## src/rtl/u_dly_pkg.sv

```systemverilog
// u_dly_pkg: shared encodings and thermometer decode for delay-chain controllers
package u_dly_pkg;
    localparam int MAX_CELLS = 64;
    typedef enum logic [2:0] {S_IDLE, S_SETTLE, S_SAMPLE, S_UPDATE, S_LOCK} state_t;
    typedef enum logic [1:0] {D_HOLD, D_UP, D_DN} dir_t;
    function automatic logic [MAX_CELLS-1:0] therm(input logic [6:0] code);
        for (int k = 0; k < MAX_CELLS; k++) therm[k] = (k < int'(code));
    endfunction
endpackage

```

## src/rtl/u_dly_vote_filt.sv

```systemverilog
// u_dly_vote_filt: counts early/late phase-detector votes over one window and
// reports the filtered step direction from the accumulated counts.
module u_dly_vote_filt
    import u_dly_pkg::*;
#(
    parameter int FILT_LEN = 16,
    parameter int FILT_TH  = 12,
    localparam int VW = $clog2(FILT_LEN + 1)
) (
    input  logic          clk,
    input  logic          rst,
    input  logic          clear,
    input  logic          enable,
    input  logic          early,
    input  logic          late,
    output logic [VW-1:0] early_cnt,
    output logic [VW-1:0] late_cnt,
    output dir_t          dir
);
    always_ff @(posedge clk) begin
        if (rst || clear) begin
            early_cnt <= '0;
            late_cnt  <= '0;
        end else if (enable) begin
            early_cnt <= early_cnt + VW'(early & ~late);
            late_cnt  <= late_cnt + VW'(late & ~early);
        end
    end
    assign dir = early_cnt >= VW'(FILT_TH) ? D_UP : late_cnt >= VW'(FILT_TH) ? D_DN : D_HOLD;
endmodule

```

## src/rtl/u_dly_cal_ctrl.sv

```systemverilog
// u_dly_cal_ctrl: closed-loop delay-chain calibration (settle, vote, step, lock).
// Define DLY_CAL_TRACK_EN to keep tracking after lock instead of freezing.
module u_dly_cal_ctrl
    import u_dly_pkg::*;
#(
    parameter int N_CELL     = 16,
    parameter int SETTLE_CYC = 8,
    parameter int FILT_LEN   = 16,
    parameter int FILT_TH    = 12,
    parameter int LOCK_FLIPS = 4,
    localparam int CW = $clog2(N_CELL + 1)
) (
    input  logic              i_clk,
    input  logic              i_rst,
    input  logic              i_cal_start,
    input  logic              i_early,
    input  logic              i_late,
    output logic [N_CELL-1:0] o_sel,
    output logic [CW-1:0]     o_code,
    output logic              o_busy,
    output logic              o_locked,
    output logic              o_sat_err
);
    localparam int TW = $clog2((SETTLE_CYC > FILT_LEN ? SETTLE_CYC : FILT_LEN) + 1);
    localparam int FW = $clog2(LOCK_FLIPS + 1);
    localparam int VW = $clog2(FILT_LEN + 1);
    localparam logic [CW-1:0] MID = CW'(N_CELL / 2);
`ifdef DLY_CAL_TRACK_EN
    localparam state_t LOCK_TO = S_SETTLE;
`else
    localparam state_t LOCK_TO = S_LOCK;
`endif

    state_t          state, state_nxt;
    dir_t            dir, last_dir, last_nxt;
    logic [TW-1:0]   tmr, tmr_nxt;
    logic [CW-1:0]   code_nxt;
    logic [FW-1:0]   flips, flips_nxt;
    logic            locked_nxt, sat_nxt, start, lim, rev;
    logic [VW-1:0]   early_cnt, late_cnt;

    u_dly_vote_filt #(.FILT_LEN(FILT_LEN), .FILT_TH(FILT_TH)) u_filt (
        .clk       (i_clk),
        .rst       (i_rst),
        .clear     (state == S_SETTLE),
        .enable    (state == S_SAMPLE),
        .early     (i_early),
        .late      (i_late),
        .early_cnt (early_cnt),
        .late_cnt  (late_cnt),
        .dir       (dir)
    );

    assign o_busy = (state == S_SETTLE || state == S_SAMPLE || state == S_UPDATE) && !o_locked;
    assign o_sel  = N_CELL'(therm(7'(o_code)));
    assign start  = i_cal_start && !o_busy;
    assign lim    = (dir == D_UP && o_code == CW'(N_CELL)) || (dir == D_DN && o_code == '0);
    // Reversal counting only matters while acquiring; a tracking loop ignores it.
    assign rev    = !o_locked && last_dir != D_HOLD && dir != last_dir;

    always_comb begin
        state_nxt  = state;
        tmr_nxt    = tmr;
        code_nxt   = o_code;
        flips_nxt  = flips;
        last_nxt   = last_dir;
        locked_nxt = o_locked;
        sat_nxt    = o_sat_err;
        if (start) begin
            state_nxt  = S_SETTLE;
            tmr_nxt    = '0;
            code_nxt   = MID;
            flips_nxt  = '0;
            last_nxt   = D_HOLD;
            locked_nxt = 1'b0;
            sat_nxt    = 1'b0;
        end else begin
            case (state)
                S_SETTLE: begin
                    tmr_nxt = tmr + 1'b1;
                    if (tmr == TW'(SETTLE_CYC - 1)) begin
                        state_nxt = S_SAMPLE;
                        tmr_nxt   = '0;
                    end
                end
                S_SAMPLE: begin
                    tmr_nxt = tmr + 1'b1;
                    if (tmr == TW'(FILT_LEN - 1)) begin
                        state_nxt = S_UPDATE;
                        tmr_nxt   = '0;
                    end
                end
                S_UPDATE: begin
                    state_nxt = S_SETTLE;
                    if (dir == D_HOLD) begin
                        locked_nxt = 1'b1;
                        state_nxt  = LOCK_TO;
                    end else if (lim) begin
                        sat_nxt    = 1'b1;
                        locked_nxt = 1'b0;
                        state_nxt  = S_IDLE;
                    end else begin
                        code_nxt = dir == D_UP ? o_code + 1'b1 : o_code - 1'b1;
                        last_nxt = dir;
                        if (rev) flips_nxt = flips + 1'b1;
                        if (rev && flips == FW'(LOCK_FLIPS - 1)) begin
                            locked_nxt = 1'b1;
                            state_nxt  = LOCK_TO;
                        end
                    end
                end
                default: ;
            endcase
        end
    end

    always_ff @(posedge i_clk) begin
        if (i_rst) begin
            state     <= S_IDLE;
            tmr       <= '0;
            o_code    <= MID;
            flips     <= '0;
            last_dir  <= D_HOLD;
            o_locked  <= 1'b0;
            o_sat_err <= 1'b0;
        end else begin
            state     <= state_nxt;
            tmr       <= tmr_nxt;
            o_code    <= code_nxt;
            flips     <= flips_nxt;
            last_dir  <= last_nxt;
            o_locked  <= locked_nxt;
            o_sat_err <= sat_nxt;
        end
    end
endmodule

```

## config.mk

```make
export PLATFORM = asap7
export DESIGN_NAME = u_dly_cal_ctrl
export DESIGN_NICKNAME = d
export VERILOG_FILES = /design/src/rtl/u_dly_pkg.sv /design/src/rtl/u_dly_vote_filt.sv /design/src/rtl/u_dly_cal_ctrl.sv
export SDC_FILE = /design/constraint.sdc
export NUM_CORES = 1
export LEC_CHECK = 0
export BUFFER_PORTS_ARGS = -buffer_cell BUFx2_ASAP7_75t_R
export CORE_MARGIN = 0.75
export CORE_UTILIZATION = 58
export CORNER = BC
export CTS_CLUSTER_DIAMETER = 25
export CTS_CLUSTER_SIZE = 10
export DETAILED_ROUTE_END_ITERATION = 8
export GPL_TIMING_DRIVEN = 1
export PLACE_DENSITY = 0.88
export SYNTH_ARGS = -nofsm -noshare
export SYNTH_HDL_FRONTEND = slang
export SYNTH_HIERARCHICAL = 1
export SYNTH_MINIMUM_KEEP_SIZE = 0
export SYNTH_SLANG_ARGS = --single-unit
```

## constraint.sdc

```tcl
# times in ps, capacitances in fF
create_clock -name i_clk -period 249 [get_ports i_clk]
set_clock_uncertainty 10 [all_clocks]
set_input_delay 49.8 -clock i_clk [delete_from_list [all_inputs] [get_ports i_clk]]
set_output_delay 49.8 -clock i_clk [all_outputs]
set_load 0.5 [all_outputs]
```

Yosys cells after proc, flatten, opt, wreduce, memory -nomap -nowiden
Index checks and enable logic that the tools add are counted.

storage, ports and cells
  bits of input ports = 5
  register bits = 30
  output and inout port bits = 24

cells by class
  bitwise logic cells = 6
  eq/ne operators = 14
  multiplexer cells = 16
  reductions and logical operators = 27
  add/sub/neg operators = 6
  $lt $le $gt $ge = 18

operators with widths
  cell                                                                    count
  4-bit by 5-bit < comparator with 1-bit output (first input constant)    8
  3-bit by 5-bit < comparator with 1-bit output (first input constant)    4
  3-bit 2-to-1 mux                                                        5
  5-bit 2-to-1 mux                                                        3
  3-bit AND reduction                                                     4
  5-bit by 1-bit adder with 5-bit output (second input constant)          2
  5-bit adder                                                             2
  1-bit by 5-bit bitwise AND with 5-bit output                            2
  5-bit by 4-bit >= comparator with 1-bit output (second input constant)  2
  1-bit by 5-bit < comparator with 1-bit output (first input constant)    2
  2-bit by 5-bit < comparator with 1-bit output (first input constant)    2
  1-bit NOT with 5-bit output                                             2
  5-bit case mux with 2 select lines                                      1
  3-bit by 2-bit equality test with 1-bit output (second input constant)  3
  3-bit case mux with 3 select lines                                      1
  1-bit logical AND                                                       7
  3-bit != test (second input constant)                                   2
  3-bit nonzero test                                                      2
  5-bit by 3-bit equality test with 1-bit output (second input constant)  1
  5-bit by 4-bit equality test with 1-bit output (second input constant)  1
  5-bit equality test (second input constant)                             1
  5-bit zero test                                                         1
  5-bit by 1-bit subtractor with 5-bit output (second input constant)     1
  1-bit logical OR                                                        4
  16 further kinds                                                        24

Logic depth before layout (Yosys ltp)
Gate-level depths: netlist (run 1).

  word-level depth = 11
  depth in mapped cells = 9

Cells and area by module
The synthesis (run 1) kept the hierarchy.

modules (own cells, without submodules)
  module           sequential area each (um2)  cells an instance  instances  area an instance (um2)
  u_dly_cal_ctrl   5.832                       178                1          21.345
  u_dly_vote_filt  2.916                       56                 1          6.998

Worst setup path before layout (run 1)
No wires, ideal clock.

  kind = register -> register
  start point = reg u_filt.late_cnt[2]
  end point = reg o_code[4]
  setup time = 14.9 ps
  clock period less this slack = 227.0 ps
  arrival = 202.1 ps
  data required time = 224.1 ps
  stages on the path, launching flop included = 9
  setup slack = 22.0 ps
  path through = DFFHQNx1 > OR2x2 > AOI21x1 > BUFx6f > NOR2x1 > AOI211x1 > OA211x2 > XNOR2x1 > AND2x4

between the ends
  word-level cells in the longest chain between the ends = 8
  elaborated cells on any way between the ends = 13
  those cells by class = order compare (1); eq/ne (2); mux (3); bitwise (2); reduce/logical (5)

ends and longest elaborated chain
  what                                                                                          RTL line                                     text
  start, declared                                                                               u_dly_vote_filt.sv:17                        output logic [VW-1:0] late_cnt,
  start signal, assigned                                                                        u_dly_vote_filt.sv:26                        late_cnt <= late_cnt + VW'(late & ~early);
  5-bit by 4-bit >= comparator with 1-bit output *                                              u_dly_vote_filt.sv:29                        assign dir = early_cnt >= VW'(FILT_TH) ? D_UP : late_cnt >= VW'(FILT_TH) ? D_DN : D_HOLD;
  2-bit 2-to-1 mux * (2 in series)                                                              u_dly_vote_filt.sv:29
  via dir[1]                                                                                    u_dly_cal_ctrl.sv:35                         dir_t dir, last_dir, last_nxt;
  2-bit by 1-bit equality test with 1-bit output / 2-bit equality test (equally long branches)  u_dly_cal_ctrl.sv:57, u_dly_cal_ctrl.sv:103
  1-bit logical AND                                                                             u_dly_cal_ctrl.sv:57                         assign lim = (dir == D_UP && o_code == CW'(N_CELL)) || (dir == D_DN && o_code == '0);
  1-bit logical OR                                                                              u_dly_cal_ctrl.sv:57
  1-bit NOT (no line)                                                                           --
  3-bit AND reduction (no line)                                                                 --
  end signal, assigned                                                                          u_dly_cal_ctrl.sv:129                        o_code <= code_nxt;
  end, declared                                                                                 u_dly_cal_ctrl.sv:19                         output logic [CW-1:0] o_code,

The timed path passes the listed nets; every way through them passes the cells marked *.
A chain may end at the register's enable or synchronous reset.

Worst setup path after layout (run 1)
  start point = reg o_code[4]
  end point = out o_sel[6]

between the ends
  word-level cells in the longest chain between the ends = 1

ends and longest elaborated chain
  what                                           RTL line              text
  3-bit by 5-bit < comparator with 1-bit output  u_dly_pkg.sv:7        for (int k = 0; k < MAX_CELLS; k++) therm[k] = (k < int'(code));
  end, declared                                  u_dly_cal_ctrl.sv:18  output logic [N_CELL-1:0] o_sel,

No other way between the ends.

==> flow_summary.rst, run 1 <==
.. list-table::
   :header-rows: 1

   * - Metric
     - Value
   * - Leakage power figure
     - 22.5 nW
   * - Clock Sink Count
     - 30
   * - Required time at the endpoint of the critical path
     - 189 ps
   * - Antenna diode instance count
     - 0
   * - Setup violations, final
     - 0
   * - Maximum number of pins on one net before global-route repair
     - 13
   * - Number of DRC violations after detailed-routing iteration 0
     - 9
   * - Routed len/inst
     - 1.52 microns
   * - Root Buffer
     - BUFx2
   * - Routability congestion estimate from global placement
     - 0.536
   * - First-pass GRT wire length
     - 778 microns
   * - Transition time at the pin with the least slew margin
     - 64.4 ps
   * - Setup repair after global routing missed its margin
     - no
   * - CTS Hold Bufs
     - 0
   * - Number of max-cap violations
     - 0
   * - Outcome
     - completed
   * - Total nets after synthesis
     - 234
   * - Type of destination of the critical path
     - output port
   * - H-tree lvl count
     - 2
   * - WP data arrival
     - 176 ps
   * - Clock slew seen by the registers of the worst setup and hold paths
     - 23 ps
   * - CTS Buf Count
     - 5
   * - First-pass iteration count of the detailed router
     - 2
   * - Post-detailed-route via-to-cell ratio
     - 6.69
   * - Worst slew slack as a fraction of its limit
     - 79.9%
   * - Starting density of the core
     - 60.3%
   * - Area inside the core boundary
     - 46.7 sq um
   * - Synth Instances
     - 229
   * - Synthesized area per cell
     - 0.123 sq um
   * - Remaining antenna violation count
     - 0
   * - Chip Width
     - 8.46 microns
   * - Die outline area
     - 71.6 sq um
   * - GRT Total Usage
     - 8.71%
   * - Startpoint type of the worst setup path
     - flop
   * - FILL cells
     - 255
   * - Clock Tree Buf Depth
     - 2
   * - Port buffer count
     - 28
   * - Areal power density over the cells
     - 12000 nW/um^2
   * - Final layout net count
     - 264
   * - CTS tree
     - done
   * - Fraction of layout cells with a size suffix above 1
     - 37.7%
   * - Number of hold violations in the final report
     - 0
   * - Worst voltage drop across the vdd grid
     - 4590 uV
   * - Commonest non-fill, non-tap cell in the layout
     - BUFx2
   * - Warnings, synthesis
     - 33
   * - Drt drc
     - 0
   * - Final min period
     - 236 ps
   * - Pins Over Slew Limit
     - 0
   * - Post-Synthesis Cell Area
     - 28.1 sq um
   * - Category of the critical setup timing path
     - flop to output port
   * - Setup TNS
     - 0 ps
   * - Area growth, synth to finish
     - 14.8%
   * - Fraction of the cycle the final worst path needs
     - 94.8%
   * - Highest achievable clock rate
     - 4.24 GHz
   * - Row cnt
     - 25
   * - Most used cells in the layout excluding fill and tap cells
     - BUFx2, DFFHQNx1, INVx1
   * - Number of top-level pins
     - 29
   * - Crit-path max FO
     - 8
   * - Detail Placement HPWL
     - 353 microns
   * - Worst slack at placement
     - 24.8 ps
   * - Total number of vias
     - 2073
   * - Vertical die dimension
     - 8.46 microns
   * - Skew-Pair Late Insertion Delay
     - 38 ps
   * - Total gr overflow
     - 0
   * - Path type of the worst min-delay path
     - input port to flop
   * - Detailed-route wire length
     - 472 microns
   * - Vias in the first global route
     - 1877
   * - Final worst setup slack
     - 12.9 ps
-- per-layer routing --
| metal | vias to the layer above | wire length [microns] | track usage [%] |
|---|---|---|---|
| M5 | 0 | 16 | 2.65 |
| M1 | 839 | - | - |
| M4 | 25 | 39 | 3.66 |
| M7 | - | 0 | 0 |
| M2 | 1100 | 181 | 19.2 |
| M3 | 109 | 234 | 16.9 |
| M6 | 0 | 0 | 0 |
-- where the power goes --
group | internal, mW | switching (mW)
combinational | 0.00847 | 0.0118
sequential | 0.181 | 0.000760
clock | 0.117 | 0.0694
-- per-stage QoR --
step	hold WS (ps)	std cells	util [%]	instance area, sq um	power, mW
global placement	26.4	302	66.7	31.1	0.209
global route	19.9	310	69.2	32.3	0.395
CTS	20.8	310	69.2	32.3	0.388
detailed placement	26.7	302	66.7	31.1	0.210
finish	21.4	310	69.2	32.3	0.388
floorplan	25.3	229	-	28.1	0.206
-- worst max-delay path: stages, from the launching register on --
cell      delay, ps
DFFHQNx2         59
BUFx6f           23
AND2x2           18
INVx1            10
AO21x1           13
BUFx2            12
-- layout make-up --
class | count | area [sq um] | area share [%]
Tap cell | 50 | 1.46 | 4.51
Inverter | 29 | 1.28 | 3.97
Clock buffer | 8 | 1.15 | 3.57
Timing Repair Buffer | 37 | 2.89 | 8.94
Multi-Input combinational cell | 156 | 16.8 | 51.9
Sequential cell | 30 | 8.76 | 27.1
-- state kept, by name (all words and copies together), names as in the netlist --
name              flops
o_code                5
tmr                   5
last_dir              2
o_locked              1
flips                 3
state                 3
o_sat_err             1
u_filt/late_cnt       5
u_filt/early_cnt      5
-- worst paths after layout --
check / start / to / slack [ps] / depth (start not counted)
worst max-delay path: o_code[4]$_SDFFE_PP0P_ / o_sel[6] / 13 / 5
worst min-delay path: i_late / u_filt/early_cnt[0]$_SDFFE_PP0P_ / 21 / 3
worst max register to register: u_filt/early_cnt[3]$_SDFFE_PP0P_ / flips[2]$_SDFFE_PP0P_ / 27 / 8
worst min register to register: o_sat_err$_SDFFE_PP0P_ / o_sat_err$_SDFFE_PP0P_ / 27 / 1
-- what timing repair did --
action | 4_1_cts | 5_1_grt
setup buffers | 0 | 0
endpoints found under the setup margin | 0 | 1
resized for setup | 0 | 1
No activity file was read; power rests on OpenSTA's default activity.
==> run 2, diff against run 1 <==
--- a/config.mk
+++ b/config.mk
@@ -5,11 +5,12 @@
 export SDC_FILE = /design/constraint.sdc
 export NUM_CORES = 1
 export LEC_CHECK = 0
+export ABC_AREA = 1
 export BUFFER_PORTS_ARGS = -buffer_cell BUFx2_ASAP7_75t_R
 export CORE_MARGIN = 0.75
 export CORE_UTILIZATION = 58
 export CORNER = BC
-export CTS_CLUSTER_DIAMETER = 25
+export CTS_CLUSTER_DIAMETER = 50
 export CTS_CLUSTER_SIZE = 10
 export DETAILED_ROUTE_END_ITERATION = 8
 export GPL_TIMING_DRIVEN = 1
==> run 2 against run 1 <==
Net effect: cell count up 4.2%; sequential share of layout area is 0.43 points lower; highest routed layer unchanged; area after synthesis grew 3.1%.
==> flow_summary.rst, run 2 <==
.. list-table::
   :header-rows: 1

   * - Metric
     - Value
   * - Outcome
     - completed
   * - Drt drc
     - 0 (unchanged)
   * - H-tree lvl count
     - 2 (unchanged)
   * - First-pass GRT wire length
     - 743 microns (-4.5%)
   * - Cell family with the largest share of critical-path delay
     - flip-flops
   * - Number of top-level pins
     - 29 (unchanged)
   * - Crit-path max FO
     - 8 (unchanged)
   * - FILL cells
     - 250 (-2.0%)
   * - Number of DRC violations after detailed-routing iteration 0
     - 14 (+5)
   * - Highest achievable clock rate
     - 4.15 GHz (-2.1%)
   * - Type of destination of the critical path
     - output port
   * - Chip Width
     - 8.57 microns (+1.3%)
   * - Area growth, synth to finish
     - 13.3%
   * - Number of standard cells in the final layout excluding fillers
     - 323 (+4.2%)
   * - Commonest non-fill, non-tap cell in the layout
     - BUFx2
   * - Synthesized area per cell
     - 0.121 sq um (-1.2%)
   * - Most used cells in the layout excluding fill and tap cells
     - BUFx2, INVx1, NAND2x1, NOR2x1, DFFHQNx1
   * - Leakage power figure
     - 21.9 nW (-2.6%)
   * - WP data arrival
     - 181 ps (+5 ps)
   * - Starting density of the core
     - 61.2% (+0.92 points)
   * - Number of hold violations in the final report
     - 0 (unchanged)
   * - Maximum number of pins on one net before global-route repair
     - 13 (unchanged)
   * - Synth Instances
     - 239 (+4.4%)
   * - CTS Hold Bufs
     - 0 (unchanged)
   * - Setup TNS
     - 0 ps (unchanged)
   * - Final worst setup slack
     - 7.77 ps (-5.14 ps)
   * - Multi-input gate area in the final layout
     - 17.2 sq um (+2.9%)
   * - First-pass iteration count of the detailed router
     - 2 (unchanged)
   * - WP depth
     - 4 (-1)
   * - Minimum hold slack
     - 8.53 ps (-12.9 ps)
   * - Power, Total
     - 339 uW (-13%)
   * - Worst voltage drop across the vdd grid
     - 2720 uV (-41%)
   * - Clock Tree Buf Depth
     - 2 (unchanged)
   * - Part of the total power dissipated in sequential elements
     - 54.0% (+7.2 points)
   * - Setup violations, final
     - 0 (unchanged)
   * - Antenna diode instance count
     - 0 (unchanged)
   * - Fraction of the cycle the final worst path needs
     - 96.9% (+2.1 points)
   * - Category of the critical setup timing path
     - flop to output port
   * - Net switching share of the total power
     - 24.0% (+2.9 points)
   * - Clock Sink Count
     - 30 (unchanged)
   * - Fraction of layout cells with a size suffix above 1
     - 34.8% (-2.9 points)
   * - Final min period
     - 241 ps (+5.14 ps)
   * - Area occupied by registers
     - 8.78 sq um (+0.17%)
   * - Path depth of the worst reg2reg path
     - 10 (+2)
   * - Transition time at the pin with the least slew margin
     - 70.6 ps (+6.20 ps)
   * - R2r startpoint
     - u_filt/early_cnt[3]$_SDFFE_PP0P_
   * - Required time at the endpoint of the critical path
     - 189 ps (about the same)
   * - Detail Placement HPWL
     - 351 microns (-0.43%)
   * - Routability congestion estimate from global placement
     - 0.536 (about the same)
   * - Post-detailed-route via-to-cell ratio
     - 6.01 (-10%)
   * - Routed len/inst
     - 1.35 microns (-11%)
   * - Hold depth
     - 2 (-1)
   * - Startpoint type of the worst setup path
     - flop
   * - CTS Buf Count
     - 5 (unchanged)
   * - Crit path largest cell delay
     - 57 ps (-2 ps)
   * - Total gr overflow
     - 0 (unchanged)
   * - Row cnt
     - 25 (unchanged)
   * - Vias in the first global route
     - 1848 (-1.5%)
   * - Post-Synthesis Cell Area
     - 29.0 sq um (+3.1%)
   * - Number of max-cap violations
     - 0 (unchanged)
   * - Internal power of the cells
     - 258 uW (-16%)
   * - Number of buffer and inverter instances along the worst setup path
     - 2 (-1)
   * - Path type of the worst min-delay path
     - input port to flop
   * - Psw
     - 81.4 uW (-0.59%)
   * - CTS tree
     - done
   * - Die outline area
     - 73.5 sq um (+2.6%)
   * - Warnings, synthesis
     - 33 (unchanged)
   * - Clock slew seen by the registers of the worst setup and hold paths
     - 22 ps (-2 ps)
   * - Areal power density over the cells
     - 10300 nW/um^2 (-14%)
   * - Setup repair after global routing missed its margin
     - no
   * - Area inside the core boundary
     - 47.4 sq um (+1.6%)
   * - Total nets after synthesis
     - 244 (+4.3%)
   * - Skew-Pair Late Insertion Delay
     - 37 ps (about the same)
   * - Remaining antenna violation count
     - 0 (unchanged)
   * - Total number of vias
     - 1942 (-6.3%)
   * - Detailed-route wire length
     - 437 microns (-7.4%)
   * - Root Buffer
     - BUFx2
   * - Worst slew slack as a fraction of its limit
     - 77.9% (-1.9 points)
   * - Fraction of power consumed by combinational cells
     - 6.8% (+1.6 points)
   * - Clock power share
     - 39.2% (-8.7 points)
   * - Worst slack at placement
     - 8.85 ps (-16.0 ps)
   * - Cell-by-cell listing of the critical path
     - INVx1 -> OR5x1 -> AND2x2 -> BUFx2
   * - Total placed cells including tap cells
     - 314 (+4.0%)
   * - GRT Total Usage
     - 7.71% (-0.99 points)
   * - Worst setup startpoint
     - o_code[2]$_SDFFE_PP0P_
   * - Port buffer count
     - 28 (unchanged)
   * - Final layout net count
     - 277 (+4.9%)
   * - Pins Over Slew Limit
     - 0 (unchanged)
   * - Crit-path slowest cell
     - DFFHQNx2
   * - Vertical die dimension
     - 8.57 microns (+1.3%)
   * - Hold Path Origin
     - i_rst
[run 2: path summary, 6_finish.rpt]
path                                           end  slack [ps]
setup / recovery                         o_sel[10]           8
hold / removal               state[0]$_SDFFE_PP0P_           9
setup reg to reg            o_code[1]$_SDFFE_PP0P_          11
hold reg to reg   u_filt/early_cnt[3]$_SDFFE_PP0P_          29
[run 2: power by group through the flow]
stage                     logic [mW]  registers, mW  clock network [mW]
after floorplan               0.0193          0.190                   0
after detailed placement      0.0233          0.190                   0
after CTS                     0.0234          0.183               0.133
final                         0.0231          0.183               0.133
after global placement        0.0230          0.190                   0
after global routing          0.0242          0.183               0.140
[run 2: layout make-up]
type,count,share of cell area [%]
multi-input combinational,161,52.4
timing repair buffer,35,8.07
inverter,39,5.94
sequential,30,26.7
tap,50,4.44
clock buffer,8,2.40
[run 2: worst reg2reg max path, stage by stage, from the launching register on]
cell	delay (ps)
DFFHQNx1	45
NOR2x1	15
INVx1	11
OA211x2	33
NOR2x2	12
INVx2	9
NAND3x1	13
OAI21x1	23
BUFx3	27
AND2x2	19
AOI211x1	10
[run 2: stage by stage]
stage	instance area [sq um]	utilization, %
after floorplan	29.0	-
after global placement	32.0	67.4
after detailed placement	32.0	67.4
after CTS	32.8	69.1
after global routing	32.9	69.4
final	32.9	69.4
[run 2: what timing repair did]
item                                    CTS  global route
setup buffers                             0             1
endpoints found under the setup margin    1             2
hold endpoints to repair                  0             0
resized for setup                         1             1
[run 2: routing by layer]
layer	vias up	track usage, %	wire, microns
M1	819	-	-
M2	1035	15.6	168
M3	66	16.3	227
M4	22	3.24	31
M5	0	2.07	10
M6	0	0	0
M7	-	0	0
==> run 3, diff against run 2 <==
--- a/config.mk
+++ b/config.mk
@@ -14,6 +14,7 @@
 export CTS_CLUSTER_SIZE = 10
 export DETAILED_ROUTE_END_ITERATION = 8
 export GPL_TIMING_DRIVEN = 1
+export MAX_ROUTING_LAYER = M5
 export PLACE_DENSITY = 0.88
 export SYNTH_ARGS = -nofsm -noshare
 export SYNTH_HDL_FRONTEND = slang
==> constraint.sdc (replaced) <==
# times in ps, capacitances in fF
create_clock -name i_clk -period 229 [get_ports i_clk]
set_clock_uncertainty 10 [all_clocks]
set_input_delay 45.8 -clock i_clk [delete_from_list [all_inputs] [get_ports i_clk]]
set_output_delay 45.8 -clock i_clk [all_outputs]
set_load 0.5 [all_outputs]
==> run 3 against run 2 <==
Net effect: highest routed layer unchanged; cell count is 5.9% higher; combinational power grew 8%; critical path type is now flop to flop; critical endpoint is now o_code[4]$_SDFFE_PP0P_; design area increased by 5.3%; worst hold slack worse by 3.8 ps; largest cell class unchanged; via count is 2.9% higher; clock-buffer cell count decreased by 2; sequential cell count unchanged; sequential share of layout area down 1.3 points; core utilization is 3.7 points higher.
==> flow_summary.rst, run 3 (synthesis gave the netlist of run 2 again) <==
.. list-table::
   :header-rows: 1

   * - Metric
     - Value
   * - Worst min-delay path endpoint
     - state[0]$_SDFFE_PP0P_
   * - Path type of the worst min-delay path
     - input port to flop
   * - Worst setup startpoint
     - u_filt/early_cnt[2]$_SDFFE_PP0P_
   * - CTS tree
     - done
   * - Clock power share
     - 33.1% (-6.1 points)
   * - Final worst setup slack
     - 0.282 ps (-7.49 ps)
   * - Clock Sink Count
     - 30 (unchanged)
   * - Path depth of the worst reg2reg path
     - 10 (unchanged)
   * - Crit-path max FO
     - 5 (-3)
   * - Fraction of layout cells with a size suffix above 1
     - 40.4% (+5.6 points)
   * - Required time at the endpoint of the critical path
     - 254 ps (+65 ps)
   * - Post-route cell area
     - 34.6 sq um (+5.3%)
   * - Reg-to-reg slack, setup
     - 0.3 ps (-10 ps)
   * - H-tree lvl count
     - 2 (unchanged)
   * - Net switching share of the total power
     - 26.0% (+2.0 points)
   * - Leakage power figure
     - 24.7 nW (+13%)
   * - First-pass iteration count of the detailed router
     - 4 (+2)
   * - Part of the total power dissipated in sequential elements
     - 59.4% (+5.4 points)
   * - Vias in the first global route
     - 1891 (+2.3%)
   * - First-pass GRT wire length
     - 768 microns (+3.4%)
   * - Hold depth
     - 2 (unchanged)
   * - R2r startpoint
     - u_filt/early_cnt[2]$_SDFFE_PP0P_
   * - Commonest non-fill, non-tap cell in the layout
     - BUFx2
   * - Number of max-cap violations
     - 0 (unchanged)
   * - Placed cell area
     - 32.7 sq um (+2.2%)
   * - Highest achievable clock rate
     - 4.37 GHz
   * - Area inside the core boundary
     - 47.4 sq um (unchanged)
   * - Chip Width
     - 8.57 microns (unchanged)
   * - Number of DRC violations after detailed-routing iteration 0
     - 11 (-3)
   * - Number of hold violations in the final report
     - 0 (unchanged)
   * - Transition time at the pin with the least slew margin
     - 70.4 ps (-0.126 ps)
   * - Remaining antenna violation count
     - 0 (unchanged)
   * - Clock slew seen by the registers of the worst setup and hold paths
     - 22 ps (about the same)
   * - Worst slack at placement
     - 0.149 ps (-8.70 ps)
   * - Total number of vias
     - 1999 (+2.9%)
   * - Fraction of the cycle the final worst path needs
     - 99.9%
   * - Maximum number of pins on one net before global-route repair
     - 13 (unchanged)
   * - Worst slew slack as a fraction of its limit
     - 78.0% (about the same)
   * - Pins Over Slew Limit
     - 0 (unchanged)
   * - Root Buffer
     - BUFx2
   * - Number of top-level pins
     - 29 (unchanged)
   * - Final min period
     - 229 ps
   * - Psw
     - 87.1 uW (+6.9%)
   * - Hold Path Origin
     - i_rst
   * - Setup repair after global routing missed its margin
     - yes
   * - Clock Tree Buf Depth
     - 2 (unchanged)
   * - Port buffer count
     - 28 (unchanged)
   * - Routed len/inst
     - 1.33 microns (-1.4%)
   * - Skew-Pair Late Insertion Delay
     - 37 ps (about the same)
   * - Antenna diode instance count
     - 0 (unchanged)
   * - Setup violations, final
     - 0 (unchanged)
   * - Routability congestion estimate from global placement
     - 0.562 (+4.7%)
   * - Die outline area
     - 73.5 sq um (unchanged)
   * - Internal power of the cells
     - 248 uW (-3.8%)
   * - Row cnt
     - 25 (unchanged)
   * - Type of destination of the critical path
     - flop
   * - Outcome
     - completed
   * - Areal power density over the cells
     - 9680 nW/um^2 (-6.2%)
   * - Detail Placement HPWL
     - 347 microns (-1.2%)
   * - Total gr overflow
     - 0 (unchanged)
   * - CTS Hold Bufs
     - 0 (unchanged)
   * - Worst voltage drop across the vdd grid
     - 2360 uV (-13%)
   * - Fraction of power consumed by combinational cells
     - 7.5% (+0.7 points)
   * - Drt drc
     - 0 (unchanged)
   * - Post-detailed-route via-to-cell ratio
     - 5.85 (-2.8%)
   * - Final layout net count
     - 297 (+7.2%)
   * - Starting density of the core
     - 61.2% (unchanged)
   * - Area growth, synth to finish
     - 19.3%
   * - Most used cells in the layout excluding fill and tap cells
     - BUFx2, INVx1, NAND2x1
   * - Detailed-route wire length
     - 456 microns (+4.3%)
   * - Category of the critical setup timing path
     - flop to flop
   * - Setup TNS
     - 0 ps (unchanged)
   * - GRT Total Usage
     - 10.2% (+2.5 points)
   * - Vertical die dimension
     - 8.57 microns (unchanged)
   * - Endpoint of the worst register-to-register path
     - o_code[4]$_SDFFE_PP0P_
   * - Startpoint type of the worst setup path
     - flop
   * - WP data arrival
     - 253 ps (+72 ps)
   * - CTS Buf Count
     - 5 (unchanged)
run 3: power groups by stage:
stage | registers [mW] | logic (mW) | clock network [mW]
after detailed placement | 0.207 | 0.0251 | 0
after floorplan | 0.207 | 0.0210 | 0
after global placement | 0.207 | 0.0249 | 0
after global routing | 0.199 | 0.0264 | 0.120
after CTS | 0.199 | 0.0252 | 0.113
final | 0.199 | 0.0250 | 0.111
run 3: area by class of cell:
cell class / instances / area (sq um)
Multi-Input combinational cell: 161 / 17.3
Fill cell: 262 / 12.8
Sequential cell: 30 / 8.81
Timing Repair Buffer: 55 / 4.52
Inverter: 39 / 1.97
Tap cell: 50 / 1.46
Clock buffer: 6 / 0.481
Clock inverter: 1 / 0.0729
run 3: how the worst max path moves through the flow:
| stage | end | slack, ps |
|---|---|---|
| 3_3_place_gp | o_code[4]$_SDFFE_PP0P_ | 6 |
| 6_report | o_code[4]$_SDFFE_PP0P_ | 0.3 |
| 2_1_floorplan | o_code[0]$_SDFFE_PP0P_ | -10 |
| 4_1_cts | o_code[4]$_SDFFE_PP0P_ | 0.9 |
| 5_1_grt | o_code[4]$_SDFFE_PP0P_ | -7 |
| 3_5_place_dp | o_code[4]$_SDFFE_PP0P_ | 0.1 |
run 3: critical path, stage by stage, from the launching register on:
cell	delay [ps]
DFFHQNx1	42
NOR2x1	12
INVx1	10
OA211x2	36
BUFx3	19
NOR2x1	18
AND3x1	27
NOR2x1	14
NOR2x1	11
AOI21x1	8
AND2x2	17
run 3: stage by stage:
step	total power [mW]	cells	hold slack (ps)	util, %
6_report	0.335	342	4.75	73.0
5_1_grt	0.345	342	2.45	73.0
4_1_cts	0.337	333	3.72	71.1
3_5_place_dp	0.232	322	29.0	68.9
3_3_place_gp	0.232	322	29.2	68.9
2_1_floorplan	0.228	239	26.6	-
run 3: routing by layer:
layer	global-route usage (%)	routed length, microns	part of all wire [%]
M2	16.4	183	40
M3	16.2	231	51
M4	2.85	28	6.1
M5	2.53	13	2.9
M6	-	0	0
M7	-	0	0
run 3: repair_timing:
item,4_1_cts,5_1_grt
endpoints found under the setup margin,4,8
pin swaps,1,10
resized for setup,4,2
setup buffers,4,9
gates cloned,0,0
